===== src/rtl/cb_op_sequencer.sv =====
// CB-prefix opcode sequencer: operand fetch, bit-op unit drive, register/memory write-back, flag update.
// Optional macro CB_TIMING_PAD_EN stretches completion to fixed per-class cycle counts.
//
// state  | meaning
// IDLE   | waiting for start, inputs latched on start
// RREAD  | capture register operand
// MRD    | memory read of (HL), wait for mem_ack
// EXEC   | capture bit-op result and flags
// RWB    | register write-back strobe
// MWR    | memory write of (HL), wait for mem_ack
// PAD    | completion held back until the pad counter expires
// DONE   | done pulse and flag write strobe

module cb_op_sequencer #(
    parameter int PAD_REG    = 8,
    parameter int PAD_HL_BIT = 12,
    parameter int PAD_HL_RMW = 16
) (
    input  logic        clk,
    input  logic        rst_n,
    input  logic        start,
    input  logic [7:0]  opcode,
    input  logic [3:0]  flags_in,
    input  logic [15:0] hl_addr,
    output logic        busy,
    output logic        done,
    output logic [4:0]  alu_op,
    output logic [7:0]  alu_in,
    output logic        alu_c_in,
    input  logic [7:0]  alu_out,
    input  logic        alu_c,
    input  logic        alu_z,
    input  logic        alu_h,
    output logic [2:0]  reg_rd_idx,
    input  logic [7:0]  reg_rd_data,
    output logic        reg_wr_en,
    output logic [2:0]  reg_wr_idx,
    output logic [7:0]  reg_wr_data,
    output logic        mem_req,
    output logic        mem_we,
    output logic [15:0] mem_addr,
    output logic [7:0]  mem_wdata,
    input  logic [7:0]  mem_rdata,
    input  logic        mem_ack,
    output logic        flags_wr_en,
    output logic [3:0]  flags_out
);

    typedef enum logic [2:0] {
        S_IDLE,
        S_RREAD,
        S_MRD,
        S_EXEC,
        S_RWB,
        S_MWR,
        S_PAD,
        S_DONE
    } state_t;

    state_t      r_state;
    logic [7:0]  r_opcode;
    logic        r_carry;
    logic [15:0] r_addr;
    logic [7:0]  r_operand;
    logic [7:0]  r_result;
    logic [3:0]  r_flags;
    logic        r_done;
    logic        r_flags_wr_en;
    logic        r_reg_wr_en;
    logic        r_mem_req;
    logic        r_mem_we;

    logic        w_is_hl;
    logic        w_is_rot;
    logic        w_is_bit;
    logic        w_flags_class;
    logic        w_pad_ok;
    logic        w_unused;

    assign w_is_hl       = (r_opcode[2:0] == 3'd6);
    assign w_is_rot      = (r_opcode[7:6] == 2'b00);
    assign w_is_bit      = (r_opcode[7:6] == 2'b01);
    assign w_flags_class = ~r_opcode[7];

    // The bit-op unit's half-carry is never needed: H is constant per op class.
    assign w_unused = alu_h;

`ifdef CB_TIMING_PAD_EN
    logic [7:0] r_pad_cnt;

    // Remaining cycles until the earliest allowed DONE cycle, loaded at T0.
    function automatic logic [7:0] pad_load(input logic [7:0] op);
        if (op[2:0] != 3'd6)
            return 8'(PAD_REG - 1);
        else if (op[7:6] == 2'b01)
            return 8'(PAD_HL_BIT - 1);
        else
            return 8'(PAD_HL_RMW - 1);
    endfunction

    assign w_pad_ok = (r_pad_cnt <= 8'd1);
`else
    logic [31:0] w_unused_pad;

    assign w_unused_pad = 32'(PAD_REG + PAD_HL_BIT + PAD_HL_RMW);
    assign w_pad_ok     = 1'b1;
`endif

    always_ff @(posedge clk or negedge rst_n) begin
        if (!rst_n) begin
            r_state       <= S_IDLE;
            r_opcode      <= 8'h00;
            r_carry       <= 1'b0;
            r_addr        <= 16'h0000;
            r_operand     <= 8'h00;
            r_result      <= 8'h00;
            r_flags       <= 4'h0;
            r_done        <= 1'b0;
            r_flags_wr_en <= 1'b0;
            r_reg_wr_en   <= 1'b0;
            r_mem_req     <= 1'b0;
            r_mem_we      <= 1'b0;
`ifdef CB_TIMING_PAD_EN
            r_pad_cnt     <= 8'd0;
`endif
        end else begin
            r_done        <= 1'b0;
            r_flags_wr_en <= 1'b0;
            r_reg_wr_en   <= 1'b0;
`ifdef CB_TIMING_PAD_EN
            if (r_pad_cnt != 8'd0)
                r_pad_cnt <= r_pad_cnt - 8'd1;
`endif
            case (r_state)
                S_IDLE: begin
                    if (start) begin
                        r_opcode <= opcode;
                        r_carry  <= flags_in[0];
                        r_flags  <= flags_in;
                        r_addr   <= hl_addr;
`ifdef CB_TIMING_PAD_EN
                        r_pad_cnt <= pad_load(opcode);
`endif
                        if (opcode[2:0] == 3'd6) begin
                            r_state   <= S_MRD;
                            r_mem_req <= 1'b1;
                            r_mem_we  <= 1'b0;
                        end else begin
                            r_state <= S_RREAD;
                        end
                    end
                end
                S_RREAD: begin
                    r_operand <= reg_rd_data;
                    r_state   <= S_EXEC;
                end
                S_MRD: begin
                    if (mem_ack) begin
                        r_operand <= mem_rdata;
                        r_mem_req <= 1'b0;
                        r_state   <= S_EXEC;
                    end
                end
                S_EXEC: begin
                    r_result <= alu_out;
                    if (w_is_rot)
                        r_flags <= {alu_z, 1'b0, 1'b0, alu_c};
                    else if (w_is_bit)
                        r_flags <= {alu_z, 1'b0, 1'b1, r_carry};

                    if (w_is_bit) begin
                        if (w_pad_ok) begin
                            r_state       <= S_DONE;
                            r_done        <= 1'b1;
                            r_flags_wr_en <= 1'b1;
                        end else begin
                            r_state <= S_PAD;
                        end
                    end else if (w_is_hl) begin
                        r_state   <= S_MWR;
                        r_mem_req <= 1'b1;
                        r_mem_we  <= 1'b1;
                    end else begin
                        r_state     <= S_RWB;
                        r_reg_wr_en <= 1'b1;
                    end
                end
                S_RWB: begin
                    if (w_pad_ok) begin
                        r_state       <= S_DONE;
                        r_done        <= 1'b1;
                        r_flags_wr_en <= w_flags_class;
                    end else begin
                        r_state <= S_PAD;
                    end
                end
                S_MWR: begin
                    if (mem_ack) begin
                        r_mem_req <= 1'b0;
                        r_mem_we  <= 1'b0;
                        if (w_pad_ok) begin
                            r_state       <= S_DONE;
                            r_done        <= 1'b1;
                            r_flags_wr_en <= w_flags_class;
                        end else begin
                            r_state <= S_PAD;
                        end
                    end
                end
                S_PAD: begin
                    if (w_pad_ok) begin
                        r_state       <= S_DONE;
                        r_done        <= 1'b1;
                        r_flags_wr_en <= w_flags_class;
                    end
                end
                S_DONE: begin
                    r_state <= S_IDLE;
                end
                default: begin
                    r_state <= S_IDLE;
                end
            endcase
        end
    end

    // Group 00 selects the rotate/shift/swap variant with opcode[5:3]; other groups carry their class bits.
    assign alu_op      = {r_opcode[7:6], r_opcode[5:3]};
    assign alu_in      = r_operand;
    assign alu_c_in    = r_carry;

    assign busy        = (r_state != S_IDLE);
    assign done        = r_done;
    assign flags_wr_en = r_flags_wr_en;
    assign flags_out   = r_flags;

    assign reg_rd_idx  = r_opcode[2:0];
    assign reg_wr_en   = r_reg_wr_en;
    assign reg_wr_idx  = r_opcode[2:0];
    assign reg_wr_data = r_result;

    assign mem_req     = r_mem_req;
    assign mem_we      = r_mem_we;
    assign mem_addr    = r_addr;
    assign mem_wdata   = r_result;

endmodule


===== config.mk =====
export PLATFORM = ihp-sg13g2
export DESIGN_NAME = cb_op_sequencer
export DESIGN_NICKNAME = d
export VERILOG_FILES = /design/src/rtl/cb_op_sequencer.sv
export SDC_FILE = /design/constraint.sdc
export NUM_CORES = 1
export LEC_CHECK = 0
export ABC_AREA = 1
export BUFFER_PORTS_ARGS = -buffer_cell sg13g2_buf_4
export CORE_MARGIN = 20
export CORE_UTILIZATION = 43
export CTS_CLUSTER_SIZE = 6
export DETAILED_ROUTE_END_ITERATION = 10
export GPL_TIMING_DRIVEN = 0
export PLACE_DENSITY_LB_ADDON = 0.15
export SLEW_MARGIN = 20
export SYNTH_ARGS = -nofsm -noshare
export SYNTH_HDL_FRONTEND = slang
export SYNTH_SLANG_ARGS = --single-unit

===== constraint.sdc =====
create_clock -name clk -period 1.2 [get_ports clk]
set_clock_uncertainty 0.15 [all_clocks]
set_input_delay 0 -clock clk [delete_from_list [all_inputs] [get_ports clk]]
set_output_delay 0 -clock clk [all_outputs]
set_load 0.02 [all_outputs]

===== ihp-sg13g2_excerpts/config.mk =====
# From ihp-sg13g2/config.mk (excerpt)
# The design's config.mk overrides what is set with ?=.
export DONT_USE_CELLS += \
sg13g2_lgcp_1 \
sg13g2_sighold \
sg13g2_slgcp_1 \
sg13g2_dfrbp_2
export MIN_ROUTING_LAYER    ?= Metal2
export MAX_ROUTING_LAYER    ?= Metal5

===== ihp-sg13g2_excerpts/tech.lef =====
# From ihp-sg13g2/lef/sg13g2_tech.lef (excerpt)
LAYER Metal2
  TYPE ROUTING ;
  DIRECTION VERTICAL ;
  PITCH 0.48 ;
  WIDTH 0.20 ;
END Metal2
LAYER Metal3
  TYPE ROUTING ;
  DIRECTION HORIZONTAL ;
  PITCH 0.42 ;
  WIDTH 0.20 ;
END Metal3
LAYER Metal4
  TYPE ROUTING ;
  DIRECTION VERTICAL ;
  PITCH 0.48 ;
  WIDTH 0.20 ;
END Metal4
LAYER Metal5
  TYPE ROUTING ;
  DIRECTION HORIZONTAL ;
  PITCH 0.42 ;
  WIDTH 0.20 ;
END Metal5
# From ihp-sg13g2/lef/sg13g2_stdcell.lef (excerpt)
SITE CoreSite
  CLASS CORE ;
  SIZE 0.48 BY 3.78 ;
END CoreSite

===== ihp-sg13g2_excerpts/setRC.tcl =====
# From ihp-sg13g2/setRC.tcl (excerpt)
# kohm/um and pF/um, for estimates until the routed wires are extracted.
set_layer_rc -layer Metal2 -resistance 2.53519E-03 -capacitance 1.69121E-04
set_layer_rc -layer Metal3 -resistance 1.54329E-03 -capacitance 1.82832E-04
set_layer_rc -layer Metal4 -resistance 6.31424E-04 -capacitance 1.66454E-04
set_layer_rc -layer Metal5 -resistance 6.84051E-04 -capacitance 8.57431E-05
set_wire_rc -signal -resistance 2.07259E-03 -capacitance 1.73072E-04
set_wire_rc -clock -resistance 2.48603E-03 -capacitance 1.44812E-04

===== ihp-sg13g2_excerpts/cells.lib =====
/* Excerpt of the cell library that the flow read, with its values unchanged. It holds, for a
   selection of cell families, the type with the most instances after synthesis (run 1). Some cells
   of the worst setup path after layout (run 1) are included. Some of that path's arcs have their
   delay table, with only the index points near the path's slews and loads. Where several tables fit
   an arc's edges, the slowest sets its delay; tables that set no delay on this path are left out.
   Other cells, attributes and tables are omitted. */
/* ihp-sg13g2/lib/sg13g2_stdcell_typ_1p20V_25C.lib */
library (sg13g2_stdcell_typ_1p20V_25C) {
  delay_model : table_lookup;
  capacitive_load_unit (1,pf);
  leakage_power_unit : "1pW";
  time_unit : "1ns";
  voltage_unit : "1V";
  input_threshold_pct_fall : 50;
  input_threshold_pct_rise : 50;
  nom_temperature : 25;
  nom_voltage : 1.2;
  output_threshold_pct_fall : 50;
  output_threshold_pct_rise : 50;
  slew_lower_threshold_pct_fall : 20;
  slew_lower_threshold_pct_rise : 20;
  slew_upper_threshold_pct_fall : 80;
  slew_upper_threshold_pct_rise : 80;
  operating_conditions (sg13g2_stdcell_typ_1p20V_25C) {
    process : 1;
    temperature : 25;
    voltage : 1.2;
  }
  lu_table_template (TIMING_DELAY_7x7ds1) {
    variable_1 : input_net_transition;
    variable_2 : total_output_net_capacitance;
  }
  cell (sg13g2_buf_16) {
    area : 45.36;
    pin (X) {
      direction : "output";
      function : "A";
      max_capacitance : 4.8;
      timing () {
        related_pin : "A";
        timing_sense : positive_unate;
        timing_type : combinational;
        cell_rise (TIMING_DELAY_7x7ds1) {
          index_1 ("0.0186, 0.0966, 0.174");
          index_2 ("0.001, 0.3744");
          values ( \
            "0.0559696, 0.129942", \
            "0.09361, 0.168776", \
            "0.118026, 0.195208" \
          );
        }
      }
    }
    pin (A) {
      direction : "input";
      capacitance : 0.0170499;
      rise_capacitance : 0.0173358;
      fall_capacitance : 0.016764;
    }
  }
  cell (sg13g2_buf_8) {
    area : 23.5872;
    pin (X) {
      direction : "output";
      function : "A";
      max_capacitance : 2.4;
      timing () {
        related_pin : "A";
        timing_sense : positive_unate;
        timing_type : combinational;
        cell_fall (TIMING_DELAY_7x7ds1) {
          index_1 ("0.0186, 0.0966, 0.174");
          index_2 ("0.001, 0.1872");
          values ( \
            "0.0630408, 0.128584", \
            "0.100198, 0.166951", \
            "0.124937, 0.193854" \
          );
        }
      }
    }
    pin (A) {
      direction : "input";
      capacitance : 0.00856578;
      rise_capacitance : 0.00870885;
      fall_capacitance : 0.00842272;
    }
  }
  cell (sg13g2_dfrbpq_1) {
    area : 48.9888;
    cell_leakage_power : 510.516;
    pin (Q) {
      direction : "output";
      function : "IQ";
      max_capacitance : 0.3;
    }
    pin (CLK) {
      direction : "input";
      capacitance : 0.00276968;
      rise_capacitance : 0.00296935;
      fall_capacitance : 0.00253673;
    }
    pin (D) {
      direction : "input";
      capacitance : 0.00141962;
      rise_capacitance : 0.00140953;
      fall_capacitance : 0.00142972;
    }
    pin (RESET_B) {
      direction : "input";
      capacitance : 0.00508666;
      rise_capacitance : 0.00509659;
      fall_capacitance : 0.00507838;
    }
    ff (IQ,IQN) {
      clear : "RESET_B'";
      clocked_on : "CLK";
      next_state : "D";
    }
  }
  cell (sg13g2_dfrbpq_2) {
    area : 50.8032;
    pin (Q) {
      direction : "output";
      function : "IQ";
      max_capacitance : 0.6;
      timing () {
        related_pin : "CLK";
        timing_sense : non_unate;
        timing_type : rising_edge;
        cell_fall (TIMING_DELAY_7x7ds1) {
          index_1 ("0.0186, 0.0966");
          index_2 ("0.001, 0.0468");
          values ( \
            "0.166796, 0.229169", \
            "0.204373, 0.266674" \
          );
        }
      }
    }
    pin (CLK) {
      direction : "input";
      capacitance : 0.00277906;
      rise_capacitance : 0.00297907;
      fall_capacitance : 0.00254571;
    }
    pin (D) {
      direction : "input";
      capacitance : 0.00142328;
      rise_capacitance : 0.00141333;
      fall_capacitance : 0.00143324;
    }
    pin (RESET_B) {
      direction : "input";
      capacitance : 0.00513072;
      rise_capacitance : 0.00514108;
      fall_capacitance : 0.00512209;
    }
    ff (IQ,IQN) {
      clear : "RESET_B'";
      clocked_on : "CLK";
      next_state : "D";
    }
  }
  cell (sg13g2_mux2_1) {
    area : 18.144;
    cell_leakage_power : 246.339;
    pin (X) {
      direction : "output";
      function : "(!S*A0)+(S*A1)";
      max_capacitance : 0.3;
      timing () {
        related_pin : "S";
        timing_sense : negative_unate;
        timing_type : combinational;
        when : "(A0 * !A1)";
        cell_fall (TIMING_DELAY_7x7ds1) {
          index_1 ("0.0186, 0.0966, 0.174");
          index_2 ("0.001, 0.0234, 0.039");
          values ( \
            "0.138607, 0.204684, 0.240811", \
            "0.171992, 0.237997, 0.274246", \
            "0.193266, 0.259153, 0.295551" \
          );
        }
      }
    }
    pin (A0) {
      direction : "input";
      capacitance : 0.00278055;
      rise_capacitance : 0.00282301;
      fall_capacitance : 0.00273808;
    }
    pin (A1) {
      direction : "input";
      capacitance : 0.00288461;
      rise_capacitance : 0.0029269;
      fall_capacitance : 0.00284232;
    }
    pin (S) {
      direction : "input";
      capacitance : 0.00505031;
      rise_capacitance : 0.00509659;
      fall_capacitance : 0.00500403;
    }
  }
  cell (sg13g2_nand2_2) {
    area : 10.8864;
    pin (Y) {
      direction : "output";
      function : "!(A*B)";
      max_capacitance : 0.6;
      timing () {
        related_pin : "A";
        timing_sense : negative_unate;
        timing_type : combinational;
        cell_fall (TIMING_DELAY_7x7ds1) {
          index_1 ("0.0186, 0.0966, 0.174");
          index_2 ("0.001, 0.0468, 0.078");
          values ( \
            "0.027759, 0.128487, 0.194985", \
            "0.0486642, 0.169885, 0.237191", \
            "0.0604594, 0.205843, 0.277278" \
          );
        }
      }
    }
    pin (A) {
      direction : "input";
      capacitance : 0.00559162;
      rise_capacitance : 0.00568422;
      fall_capacitance : 0.00549903;
    }
    pin (B) {
      direction : "input";
      capacitance : 0.00571313;
      rise_capacitance : 0.00595231;
      fall_capacitance : 0.00547395;
    }
  }
  cell (sg13g2_nor2_1) {
    area : 7.2576;
    cell_leakage_power : 82.9235;
    pin (Y) {
      direction : "output";
      function : "!(A+B)";
      max_capacitance : 0.3;
    }
    pin (A) {
      direction : "input";
      capacitance : 0.00304068;
      rise_capacitance : 0.00301218;
      fall_capacitance : 0.00306918;
    }
    pin (B) {
      direction : "input";
      capacitance : 0.00291906;
      rise_capacitance : 0.00299277;
      fall_capacitance : 0.00284534;
    }
  }
  cell (sg13g2_nor2_2) {
    area : 10.8864;
    pin (Y) {
      direction : "output";
      function : "!(A+B)";
      max_capacitance : 0.3;
      timing () {
        related_pin : "B";
        timing_sense : negative_unate;
        timing_type : combinational;
        cell_rise (TIMING_DELAY_7x7ds1) {
          index_1 ("0.0186, 0.0966");
          index_2 ("0.001, 0.0234, 0.039");
          values ( \
            "0.0310609, 0.0993172, 0.144975", \
            "0.0515849, 0.133242, 0.179925" \
          );
        }
      }
    }
    pin (A) {
      direction : "input";
      capacitance : 0.00580332;
      rise_capacitance : 0.0057576;
      fall_capacitance : 0.00584904;
    }
    pin (B) {
      direction : "input";
      capacitance : 0.00560432;
      rise_capacitance : 0.00575112;
      fall_capacitance : 0.00545751;
    }
  }
}

---- Word level (Yosys, flattened, before mapping) ----
Cells that the tools add are included.
word-level totals
  register bits after elaboration ......... 53
  word-level logic and storage cells ...... 76
  output and inout port bits .............. 62
operators by class
  bitwise operators ....................... 1
  eq/ne operators ......................... 18
  mux-type cells .......................... 30
  reductions and logical operators ........ 15
operators by type and width
  operator                                       count
  one-hot mux 3 bit (7 select lines)             1
  == test 3 bit, second input constant           6
  one-hot mux 8 bit (2 select lines)             1
  two-way mux 1 bit                              14
  two-way mux 4 bit                              3
  != test 2 bit, second input constant           6
  one-hot mux 1 bit (3 select lines)             4
  AND reduction 6 bit                            2
  two-way mux 3 bit                              3
  nonzero test 3 bit                             3
  two-way mux 8 bit                              1
  one-hot mux 4 bit (2 select lines)             1
  == test 3 x 2 -> 1 bit, second input constant  2
  AND reduction 3 bit                            2
  two-way mux 2 bit                              2
  AND reduction 2 bit                            2
  nonzero test 2 bit                             2
  OR reduction 2 bit                             2
  == test 3 x 1 -> 1 bit, second input constant  1
  logical NOT 3 bit                              1
  != test 3 bit, second input constant           1
  == test 2 x 1 -> 1 bit, second input constant  1
  logical NOT 2 bit                              1
  != test 2 x 1 -> 1 bit, second input constant  1
  inverter 1 bit                                 1

---- Longest topological paths before layout ----
Gate-level depths: netlist (run 1).
  depth in word-level cells ............... 4
  mapped depth ............................ 9
  depth with buffers taken out ............ 8

---- Worst setup path before layout (run 1) ----
Ideal clock, no wire load.
  kind .................................... reg2reg
  from .................................... reg r_state[2]
  to ...................................... reg r_opcode[7]
  cell stages (with the launch flop) ...... 8
  period minus slack after synthesis ...... 1,201 ps
  data arrival time ....................... 928 ps
  setup time .............................. 123 ps
  slack ................................... -1 ps
  buffers on the path ..................... 3
  cells stage by stage .................... dfrbpq_1 -> buf_8 -> nor2_2 -> nand2_2 -> nor2_1 -> buf_4 -> buf_8 -> mux2_1
on the way
  longest elaborated chain between the ends .. 2
RTL lines
  element                        line  RTL
  start, declared                60    state_t r_state;
  start signal, assigned         111   r_state <= S_IDLE;
  start signal, assigned         145   r_state <= S_MRD;
  start signal, assigned         149   r_state <= S_RREAD;
  logical NOT 3 bit              134   case (r_state)
  AND reduction 2 bit (no line)  -
  end signal, assigned           137   r_opcode <= opcode;
  end, declared                  61    logic [7:0] r_opcode;
No other way between the ends.
A chain may end at the register's enable or synchronous reset.

---- Worst setup path in the final report (run 1) ----
  from .................................... reg r_state[2]
  to ...................................... reg r_addr[11] (netlist: mem_addr[11])
on the way
  longest elaborated chain between the ends .. 2
RTL lines
  element                        line  RTL
  logical NOT 3 bit              134
  AND reduction 2 bit (no line)  -
  end signal, assigned           140   r_addr <= hl_addr;
  end, declared                  63    logic [15:0] r_addr;
No other way between the ends.

---- Use of the excerpt's cells after synthesis (run 1) ----
instances and area
  cell                           count  total area (um2)
  dfrbpq_1                       53     2,596.4
  mux2_1                         31     562.5
  nor2_1                         25     181.4
  buf_8                          4      94.3
  nor2_2                         3      32.7
  nand2_2                        1      10.9
  types not in the excerpt (17)  107    909.0
  all cells                      224    4,387.2

---- Cell delays on the worst setup path of the routed design (run 1) ----
With extracted wires. A load is pins plus wire; the timer also models wire resistance, so a delay can differ from the table's value at that load.
start of the path
  kind .................................... reg2reg
  launch clock arrival .................... 0.2260 ns
arc by arc
  cell      arc       transitions   wire delay to the input (ns)  slew at the input (ns)  load (pF)  cell delay (ns)  arrival at the output (ns)
  dfrbpq_2  CLK -> Q  rise -> fall  0.0000                        0.0481                  0.0178     0.2037           0.4297
  buf_8     A -> X    fall -> fall  0.0004                        0.0401                  0.0243     0.0815           0.5116
  nor2_2    B -> Y    fall -> rise  0.0002                        0.0249                  0.0137     0.0719           0.5837
  nand2_2   A -> Y    rise -> fall  0.0001                        0.0747                  0.0091     0.0632           0.6470
  nor2_2    B -> Y    fall -> rise  0.0001                        0.0472                  0.0150     0.0843           0.7313
  buf_8     A -> X    rise -> rise  0.0003                        0.0807                  0.0274     0.0963           0.8279
  buf_16    A -> X    rise -> rise  0.0005                        0.0292                  0.0603     0.0724           0.9008
  buf_16    A -> X    rise -> rise  0.0009                        0.0284                  0.0313     0.0666           0.9683
  buf_16    A -> X    rise -> rise  0.0004                        0.0220                  0.0580     0.0686           1.0374
  mux2_1    S -> X    rise -> fall  0.0010                        0.0276                  0.0046     0.1532           1.1915
end of the path
  data arrival time ....................... 1.1915 ns
  data required time ...................... 1.1645 ns
  slack ................................... -0.0270 ns

==> results of run 1 <==
tightest hold or removal path, cell delays in order:
cell and delay, ns:
buf_4 0.06, inv_1 0.04, nor2_2 0.05, buf_8 0.08, buf_1 0.09, mux2_1 0.10
report_power, final:
group | internal, mW | switching, mW | total, mW
sequential | 3.59 | 0.379 | 3.97
combinational | 2.35 | 1.87 | 4.22
clock | 0.284 | 0.376 | 0.660
total | 6.23 | 2.62 | 8.85
sequential cells by signal, indices dropped and copies added (netlist names):
signal,cells
flags_out,4
flags_wr_en,1
mem_we,1
mem_req,1
alu_in,8
r_opcode,8
alu_c_in,1
r_state,3
mem_addr,16
mem_wdata,8
reg_wr_en,1
done,1
final timing paths:
path                             from           end  depth (start not counted)
setup / recovery           r_state[2]  mem_addr[11]                          9
hold / removal                  start   mem_addr[3]                          6
setup reg to reg           r_state[2]  mem_addr[11]                          9
hold reg to reg               mem_req       mem_req                          2
max in group asynchronous       rst_n   mem_addr[6]                          4
min in group asynchronous       rst_n     alu_in[6]                          3
layout by cell type (no fill, tap or decap), types with 3 or more instances in the layout:
cell	netlist	layout
buf_4	1	130
dlygate4sd3_1	0	56
dfrbpq_1	53	50
buf_1	12	34
mux2_1	31	31
nor2_1	25	20
inv_1	14	17
nand2_1	18	17
o21ai_1	13	13
nand3_1	11	11
buf_8	4	11
a21oi_1	13	11
nand2b_1	10	10
nor2_2	3	8
buf_2	2	5
buf_16	0	5
a21oi_2	3	5
nor2b_2	1	3
nor3_1	3	3
dfrbpq_2	0	3
cells in the mapped netlist (all sizes together):
| cell type | number | area share (%) |
|---|---|---|
| nand3b | 1 | 0.29 |
| nor3 | 4 | 0.99 |
| nor2b | 3 | 0.70 |
| mux2 | 31 | 13 |
| nand2b | 10 | 2.1 |
| inv | 14 | 1.7 |
| o21ai | 13 | 2.7 |
| a21oi | 16 | 3.7 |
| nand2 | 19 | 3.2 |
| dfrbpq | 53 | 59 |
| nor2 | 28 | 4.9 |
| a221oi | 1 | 0.33 |
| buf | 19 | 4.9 |
| nand3 | 11 | 2.3 |
| a22oi | 1 | 0.25 |
what timing repair did:
action | CTS | global route
setup endpoints to repair | 48 | 37
hold endpoints to repair | 48 | 0
pin swaps | 5 | 5
resized for setup | 40 | 17
setup buffers | 23 | 3
hold buffers | 56 | 0
per-layer routing:
metal	track usage (%)	vias to the layer above	wire length, um
Metal1	-	1230	-
Metal5	0	-	0
Metal4	0	0	170
Metal2	24.3	1066	7220
Metal3	10.7	31	4470
area by class of cell:
class | count | share of cell area, %
clock buffer | 9 | 1.67
inverter | 14 | 0.975
timing repair buffer | 214 | 40.8
multi-input combinational | 138 | 19.7
sequential | 53 | 33.3
buffer | 18 | 3.32
clock inverter | 3 | 0.209
cell families after synthesis:
kind of cell           share of synthesized area [%]
buffers and inverters                           6.62
multiplexers                                    12.8
flip-flops                                      59.2
AO/OA/AOI/OAI                                   6.95
AND/OR/NAND/NOR                                 14.4
metrics by stage:
| stage | power [mW] | util (%) | std cells | cell area, um2 |
|---|---|---|---|---|
| 6_report | 8.85 | 78.9 | 449 | 7810 |
| 5_1_grt | 9.30 | 78.9 | 449 | 7810 |
| 4_1_cts | 8.70 | 77.9 | 448 | 7720 |
| 3_5_place_dp | 7.56 | 63.1 | 361 | 6250 |
| 3_3_place_gp | 7.43 | 61.8 | 343 | 6120 |
| 2_1_floorplan | 5.81 | - | 224 | 4400 |
==> results.sh, run 1 <==
export IMPL_run_status="finished with violations"
export IMPL_violations="setup timing"
export IMPL_dp_slack_ns=-0.724
export IMPL_hold_viol_final=0
export IMPL_cts_root_buf="buf_4"
export IMPL_post_synth_instance_area_um2=4390
export IMPL_htree_levels=3
export IMPL_crit_family="buffers and inverters"
export IMPL_diodes=0
export IMPL_min_period_ns=1.23
export IMPL_ys_ff_latch=53
export IMPL_clk_latency_ns=0.23
export IMPL_row_count=26
export IMPL_end_kind="register"
export IMPL_critPathRequiredTime_ns=1.16
export IMPL_tns_ns=-0.348
export IMPL_firstDrtPassIters=4
export IMPL_io_buffers=119
export IMPL_ys_warnings_count=1
export IMPL_p_per_area_nw_per_um2=1130
export IMPL_ios=121
export IMPL_dp_hpwl_mm=8.41
export IMPL_setup_ws_ns=-0.0270
export IMPL_setup_violations=20
export IMPL_power_leakage_nw=224
export IMPL_wirelength_mm=11.9
export IMPL_coreArea_um2=9910
export IMPL_place_gp_congestion=0.541
export IMPL_critPathMostFrequentCell="buf_16"
export IMPL_crit_fanout=8
export IMPL_fmax_ghz=0.815
export IMPL_maxCapViolations=0
export IMPL_cts_made_buffers=9
export IMPL_initial_core_util_pct=44.3
export IMPL_seq_area_frac_synth_pct=59.2
export IMPL_syn_inst=224
export IMPL_hold_path_class="in2reg"
export IMPL_drive_gt1_share_pct=38.5
export IMPL_die_h_um=141
export IMPL_grt_pass1_wl_mm=18.1
export IMPL_crit_slowest_cell="dfrbpq_2"
export IMPL_slowest_delay_ns=0.20
export IMPL_regArea_um2=2600
export IMPL_first_global_vias=2557
export IMPL_multiInputGateArea_um2=1540
export IMPL_clock_sinks=53
export IMPL_crit_chain="buf_8, nor2_2, nand2_2, nor2_2, buf_8, buf_16, buf_16, buf_16, mux2_1"
export IMPL_startpoint_type="register"
export IMPL_antenna_found_initial=0
export IMPL_tightest_slew_ns=0.243
export IMPL_rsz0062_at_grt="true"
export IMPL_crit_arrival_ns=1.19
export IMPL_cts_buffer_depth=2
export IMPL_syn_nets=283
export IMPL_drv_fanout=0
export IMPL_path_class="reg2reg"
export IMPL_cts_tree="done"
export IMPL_fillers=371
export IMPL_hold_ws_ns=0.0927
export IMPL_grt_usage_pct=8.32
export IMPL_ys_types=23
export IMPL_wl_per_cell_um=26.4
export IMPL_die_width_um=141
export IMPL_crit_buf_inv=5
export IMPL_first_iter_violations=126
export IMPL_finalCritPeriodShare_pct=102
export IMPL_syn_avg_cell_area_um2=19.6
export IMPL_report_final_slew_viol_count=0
export IMPL_viasPerCell=5.18
export IMPL_num_tap_cells=0
export IMPL_area_growth_pct=78.1
export IMPL_clk_pin_slew_ns=0.05
export IMPL_fin_nets=507
export IMPL_drc_errors=0
export IMPL_overflow=0
export IMPL_ant_nets=0
export IMPL_vias=2327
export IMPL_slew_headroom_pct=90.3
export IMPL_worst_ir_drop_vdd_mv=13.7
export IMPL_rrSetupSlack_ns=-0.03
export IMPL_die_area_um2=19900
export IMPL_grt_max_degree=9
Note: power is estimated with default switching activity, not from simulation.
==> inputs of run 2 (changes only) <==
--- a/config.mk
+++ b/config.mk
@@ -7,6 +7,7 @@
 export LEC_CHECK = 0
 export ABC_AREA = 1
 export BUFFER_PORTS_ARGS = -buffer_cell sg13g2_buf_4
+export CORE_ASPECT_RATIO = 0.9
 export CORE_MARGIN = 20
 export CORE_UTILIZATION = 43
 export CTS_CLUSTER_SIZE = 6
==> results.sh, run 2 (synthesis gave the netlist of run 1 again) <==
export IMPL_row_count=24
export IMPL_hold_viol_final=0
export IMPL_crit_arrival_ns=1.14
export IMPL_stdcell_count=451
export IMPL_ios=121
export IMPL_end_kind="register"
export IMPL_clock_sinks=53
export IMPL_wl_per_cell_um=26.8
export IMPL_die_area_um2=19900
export IMPL_setup_ws_ns=0.0306
export IMPL_overflow=0
export IMPL_diodes=0
export IMPL_antenna_found_initial=0
export IMPL_rr_worst_depth=8
export IMPL_place_gp_congestion=0.570
export IMPL_min_period_ns=1.17
export IMPL_hold_path_end="alu_c_in"
export IMPL_slew_headroom_pct=90.4
export IMPL_p_seq_share_pct=45.1
export IMPL_drv_fanout=0
export IMPL_setup_violations=0
export IMPL_largest_register_ff_count=16
export IMPL_r2r_end="alu_in[7]"
export IMPL_dp_hpwl_mm=8.46
export IMPL_multiInputGateArea_um2=1540
export IMPL_final_common_cell="buf_4"
export IMPL_regToRegStartpoint="r_state[0]"
export IMPL_clk_latency_ns=0.23
export IMPL_report_final_slew_viol_count=0
export IMPL_p_per_area_nw_per_um2=1140
export IMPL_rrSetupSlack_ns=0.03
export IMPL_finalCritPeriodShare_pct=97.4
export IMPL_coreArea_um2=9620
export IMPL_path_class="reg2reg"
export IMPL_first_iter_violations=154
export IMPL_area_growth_pct=77.0
export IMPL_die_h_um=136
export IMPL_fmax_ghz=0.855
export IMPL_fillers=345
export IMPL_hold_ws_ns=0.0791
export IMPL_drive_gt1_share_pct=38.1
export IMPL_die_width_um=146
export IMPL_io_buffers=119
export IMPL_initial_core_util_pct=45.6
export IMPL_power_share_switching_pct=29.8
export IMPL_run_status="finished, final reports clean"
export IMPL_tightest_slew_ns=0.242
export IMPL_share_comb_of_total_power_pct=47.5
export IMPL_grt_max_degree=9
export IMPL_maxCapViolations=0
export IMPL_regArea_um2=2600
export IMPL_finalPower_mw=8.82
export IMPL_num_tap_cells=0
export IMPL_internal_power_mw=6.19
export IMPL_firstDrtPassIters=4
export IMPL_holdPathStages=6
export IMPL_ant_nets=0
export IMPL_cts_tree="done"
export IMPL_tns_ns=0
export IMPL_fin_nets=509
export IMPL_cts_made_buffers=9
export IMPL_vias=2298
export IMPL_post_route_util_pct=80.7
export IMPL_wirelength_mm=12.1
export IMPL_final_area_um2=7770
export IMPL_hold_start="start"
export IMPL_dp_slack_ns=-0.765
export IMPL_clk_pin_slew_ns=0.05
export IMPL_pwr_share_clk_pct=7.4
export IMPL_critPathRequiredTime_ns=1.17
export IMPL_hold_path_class="in2reg"
export IMPL_cts_buffer_depth=2
export IMPL_switchingPower_mw=2.63
export IMPL_final_cell_mix="buf_4, dlygate4sd3_1, dfrbpq_1, buf_1, mux2_1"
export IMPL_crit_fanout=8
export IMPL_power_leakage_nw=211
export IMPL_grt_pass1_wl_mm=18.1
export IMPL_startpoint_type="register"
export IMPL_grt_usage_pct=8.33
export IMPL_worst_ir_drop_vdd_mv=8.97
export IMPL_drc_errors=0
export IMPL_viasPerCell=5.10
export IMPL_rsz0062_at_grt="true"
export IMPL_dpl_cell_area_um2=6250
export IMPL_htree_levels=3
export IMPL_placed_cells=361
export IMPL_first_global_vias=2541
export IMPL_cts_root_buf="buf_4"
[run 2: cell types whose count changed in the layout (fill, tap and decap cells not counted), moves of 2 or more]
cell,change
buf_1,+5
inv_2,+2
inv_1,-2
nor2_2,-2
nor2_1,+2
buf_2,+2
buf_8,-4
[run 2: layer usage]
metal	vias up	wire length (um)	share of wire [%]	global-route usage [%]
Metal1	1233	-	-	-
Metal2	1017	6860	57	22.1
Metal3	48	5040	42	12.6
Metal4	0	196	1.6	0
Metal5	-	0	0	0
[run 2: layout make-up]
type / instances / area share (%)
Clock buffer: 9 / 1.68
Clock inverter: 3 / 0.210
Inverter: 14 / 1.03
Buffer: 18 / 3.15
Timing Repair Buffer: 216 / 40.6
Sequential cell: 53 / 33.5
Multi-Input combinational cell: 138 / 19.9
[run 2: power groups by stage]
stage / clock (mW) / sequential (mW) / combinational (mW)
CTS: 0.678 / 3.97 / 4.10
global placement: 0 / 3.96 / 3.49
finish: 0.649 / 3.98 / 4.19
floorplan: 0 / 4.34 / 1.48
detailed placement: 0 / 3.97 / 3.59
global route: 0.732 / 4.05 / 4.49
[run 2: repair_timing]
item / CTS / global route
endpoints found under the setup margin: 51 / 50
endpoints found under the hold margin: 49 / 0
hold buffers: 56 / 0
pin swaps: 4 / 7
gates resized for setup: 39 / 14
setup buffers: 23 / 6
[run 2: worst max path at each step]
stage | from | to | slack [ns] | cells past startpoint
floorplan | r_state[2] | r_opcode[7] | 0.01 | 7
global placement | r_state[1] | alu_in[7] | -0.20 | 7
finish | r_state[0] | alu_in[7] | 0.03 | 8
detailed placement | r_state[2] | r_opcode[5] | -0.76 | 10
global route | r_state[1] | flags_out[2] | -0.04 | 8
CTS | r_state[2] | r_opcode[5] | -0.04 | 9
[run 2: worst max-delay path, stage by stage (launching register included)]
cell and delay, ns:
dfrbpq_2 0.23, nor2_2 0.09, buf_2 0.09, nand3_1 0.11, nor2b_2 0.14, buf_8 0.09
buf_16 0.08, nor2_2 0.05, a21oi_2 0.03
==> inputs of run 3 (changes only) <==
--- a/config.mk
+++ b/config.mk
@@ -9,7 +9,7 @@
 export BUFFER_PORTS_ARGS = -buffer_cell sg13g2_buf_4
 export CORE_ASPECT_RATIO = 0.9
 export CORE_MARGIN = 20
-export CORE_UTILIZATION = 43
+export CORE_UTILIZATION = 30
 export CTS_CLUSTER_SIZE = 6
 export DETAILED_ROUTE_END_ITERATION = 10
 export GPL_TIMING_DRIVEN = 0
==> results.sh, run 3 (synthesis gave the netlist of run 1 again) <==
export IMPL_run_status="finished with violations"
export IMPL_dp_slack_ns=-0.768
export IMPL_cts_buffer_depth=2
export IMPL_hold_path_class="in2async"
export IMPL_initial_core_util_pct=31.5
export IMPL_power_share_switching_pct=29.4
export IMPL_clock_sinks=53
export IMPL_min_period_ns=1.21
export IMPL_area_growth_pct=79.4
export IMPL_diodes=0
export IMPL_viasPerCell=5.01
export IMPL_cts_tree="done"
export IMPL_vias=2270
export IMPL_startpoint_type="register"
export IMPL_crit_chain="buf_8, nor2_2, nand2_2, nor2_2, buf_8, buf_16, buf_16, buf_16, mux2_1"
export IMPL_rsz0062_at_grt="true"
export IMPL_die_h_um=155
export IMPL_die_width_um=167
export IMPL_crit_slowest_cell="dfrbpq_2"
export IMPL_path_class="reg2reg"
export IMPL_clk_latency_ns=0.24
export IMPL_stdcell_count=453
export IMPL_first_iter_violations=76
export IMPL_final_cell_mix="buf_4, dlygate4sd3_1, dfrbpq_1, buf_1, mux2_1"
export IMPL_setup_ws_ns=-0.0145
export IMPL_hold_ws_ns=0.110
export IMPL_dp_hpwl_mm=8.79
export IMPL_final_common_cell="buf_4"
export IMPL_crit_fanout=8
export IMPL_cts_root_buf="buf_4"
export IMPL_setup_violations=18
export IMPL_p_seq_share_pct=44.6
export IMPL_grt_pass1_wl_mm=18.1
export IMPL_first_global_vias=2526
export IMPL_antenna_found_initial=0
export IMPL_io_buffers=119
export IMPL_ant_nets=0
export IMPL_crit_end="mem_addr[11]"
export IMPL_hold_viol_final=0
export IMPL_wl_per_cell_um=26.5
export IMPL_setup_worst_path_start="r_state[2]"
export IMPL_die_area_um2=25900
export IMPL_coreArea_um2=13900
export IMPL_switchingPower_mw=2.60
export IMPL_crit_arrival_ns=1.19
export IMPL_worst_ir_drop_vdd_mv=10.3
export IMPL_drive_gt1_share_pct=38.6
export IMPL_place_gp_congestion=0.547
export IMPL_share_comb_of_total_power_pct=47.8
export IMPL_final_area_um2=7870
export IMPL_power_leakage_nw=466
export IMPL_critPathMostFrequentCell="buf_16"
export IMPL_overflow=0
export IMPL_fillers=716
export IMPL_firstDrtPassIters=4
export IMPL_num_tap_cells=0
export IMPL_finalCritPeriodShare_pct=101
export IMPL_largest_register_ff_count=16
export IMPL_maxCapViolations=0
export IMPL_violations="setup timing"
export IMPL_drc_errors=0
export IMPL_r2r_end="mem_addr[11]"
export IMPL_fmax_ghz=0.823
export IMPL_wirelength_mm=12.0
export IMPL_dpl_cell_area_um2=6250
export IMPL_pwr_share_clk_pct=7.6
export IMPL_fin_nets=511
export IMPL_slowest_delay_ns=0.20
export IMPL_clk_pin_slew_ns=0.05
export IMPL_ios=121
export IMPL_placed_cells=361
export IMPL_rr_worst_depth=9
export IMPL_regToRegStartpoint="r_state[2]"
export IMPL_drv_fanout=0
export IMPL_internal_power_mw=6.25
export IMPL_htree_levels=3
export IMPL_rrSetupSlack_ns=-0.01
export IMPL_cts_made_buffers=9
export IMPL_p_per_area_nw_per_um2=1130
export IMPL_end_kind="register"
export IMPL_critPathRequiredTime_ns=1.17
export IMPL_grt_usage_pct=6.35
export IMPL_row_count=29
export IMPL_grt_max_degree=9
export IMPL_tightest_slew_ns=0.259
export IMPL_report_final_slew_viol_count=0
export IMPL_slew_headroom_pct=89.7
## run 3: worst max-delay path: cells and delay by family (launching register included)
family,cells,cell delay (ns)
buffers and inverters,5,0.39
DFF,1,0.20
muxes,1,0.15
and+or+nand+nor,3,0.22
## run 3: cell type report
type                       instances  area [um2]  area share, %
buffer                            18         259           3.30
clock buffer                       9         131           1.66
clock inverter                     3        16.3          0.207
inverter                          14        83.5           1.06
multi-input combinational        138        1550           19.6
sequential                        53        2600           33.0
timing repair buffer             218        3240           41.1
## run 3: layer usage
| metal | global-route usage, % | up-vias | wire (um) |
|---|---|---|---|
| Metal1 | - | 1242 | - |
| Metal2 | 16.6 | 1008 | 6950 |
| Metal3 | 9.66 | 20 | 4950 |
| Metal4 | 0 | 0 | 112 |
| Metal5 | 0 | - | 0 |
## run 3: power groups by stage
stage | registers (mW) | clock network [mW] | logic [mW]
after floorplan | 4.34 | 0 | 1.48
after CTS | 3.96 | 0.697 | 4.10
final | 3.95 | 0.672 | 4.24
after global placement | 3.97 | 0 | 3.51
after global routing | 4.03 | 0.762 | 4.59
after detailed placement | 3.98 | 0 | 3.59
## run 3: per-stage QoR
stage | total power, mW | util (%) | TNS (ns)
finish | 8.86 | 56.5 | -0.159
global route | 9.38 | 56.5 | -1.99
CTS | 8.76 | 55.7 | -0.250
detailed placement | 7.57 | 44.9 | -23.34
global placement | 7.48 | 43.9 | -2.73
floorplan | 5.81 | - | 0
## run 3: what timing repair did
| item | 4_1_cts | 5_1_grt |
|---|---|---|
| gates resized for setup | 37 | 20 |
| hold buffers | 58 | 0 |
| setup buffers | 21 | 5 |
| endpoints found under the setup margin | 50 | 48 |
| hold endpoints to repair | 51 | 0 |
| pin swaps | 6 | 7 |
## run 3: worst min path at each step
stage | to | slack (ns)
after floorplan | alu_c_in | -0.05
after global placement | flags_out[2] | 0.02
after detailed placement | flags_out[2] | 0.02
after CTS | mem_addr[0] | 0.09
after global routing | mem_addr[0] | 0.10
final | mem_wdata[6] | 0.11
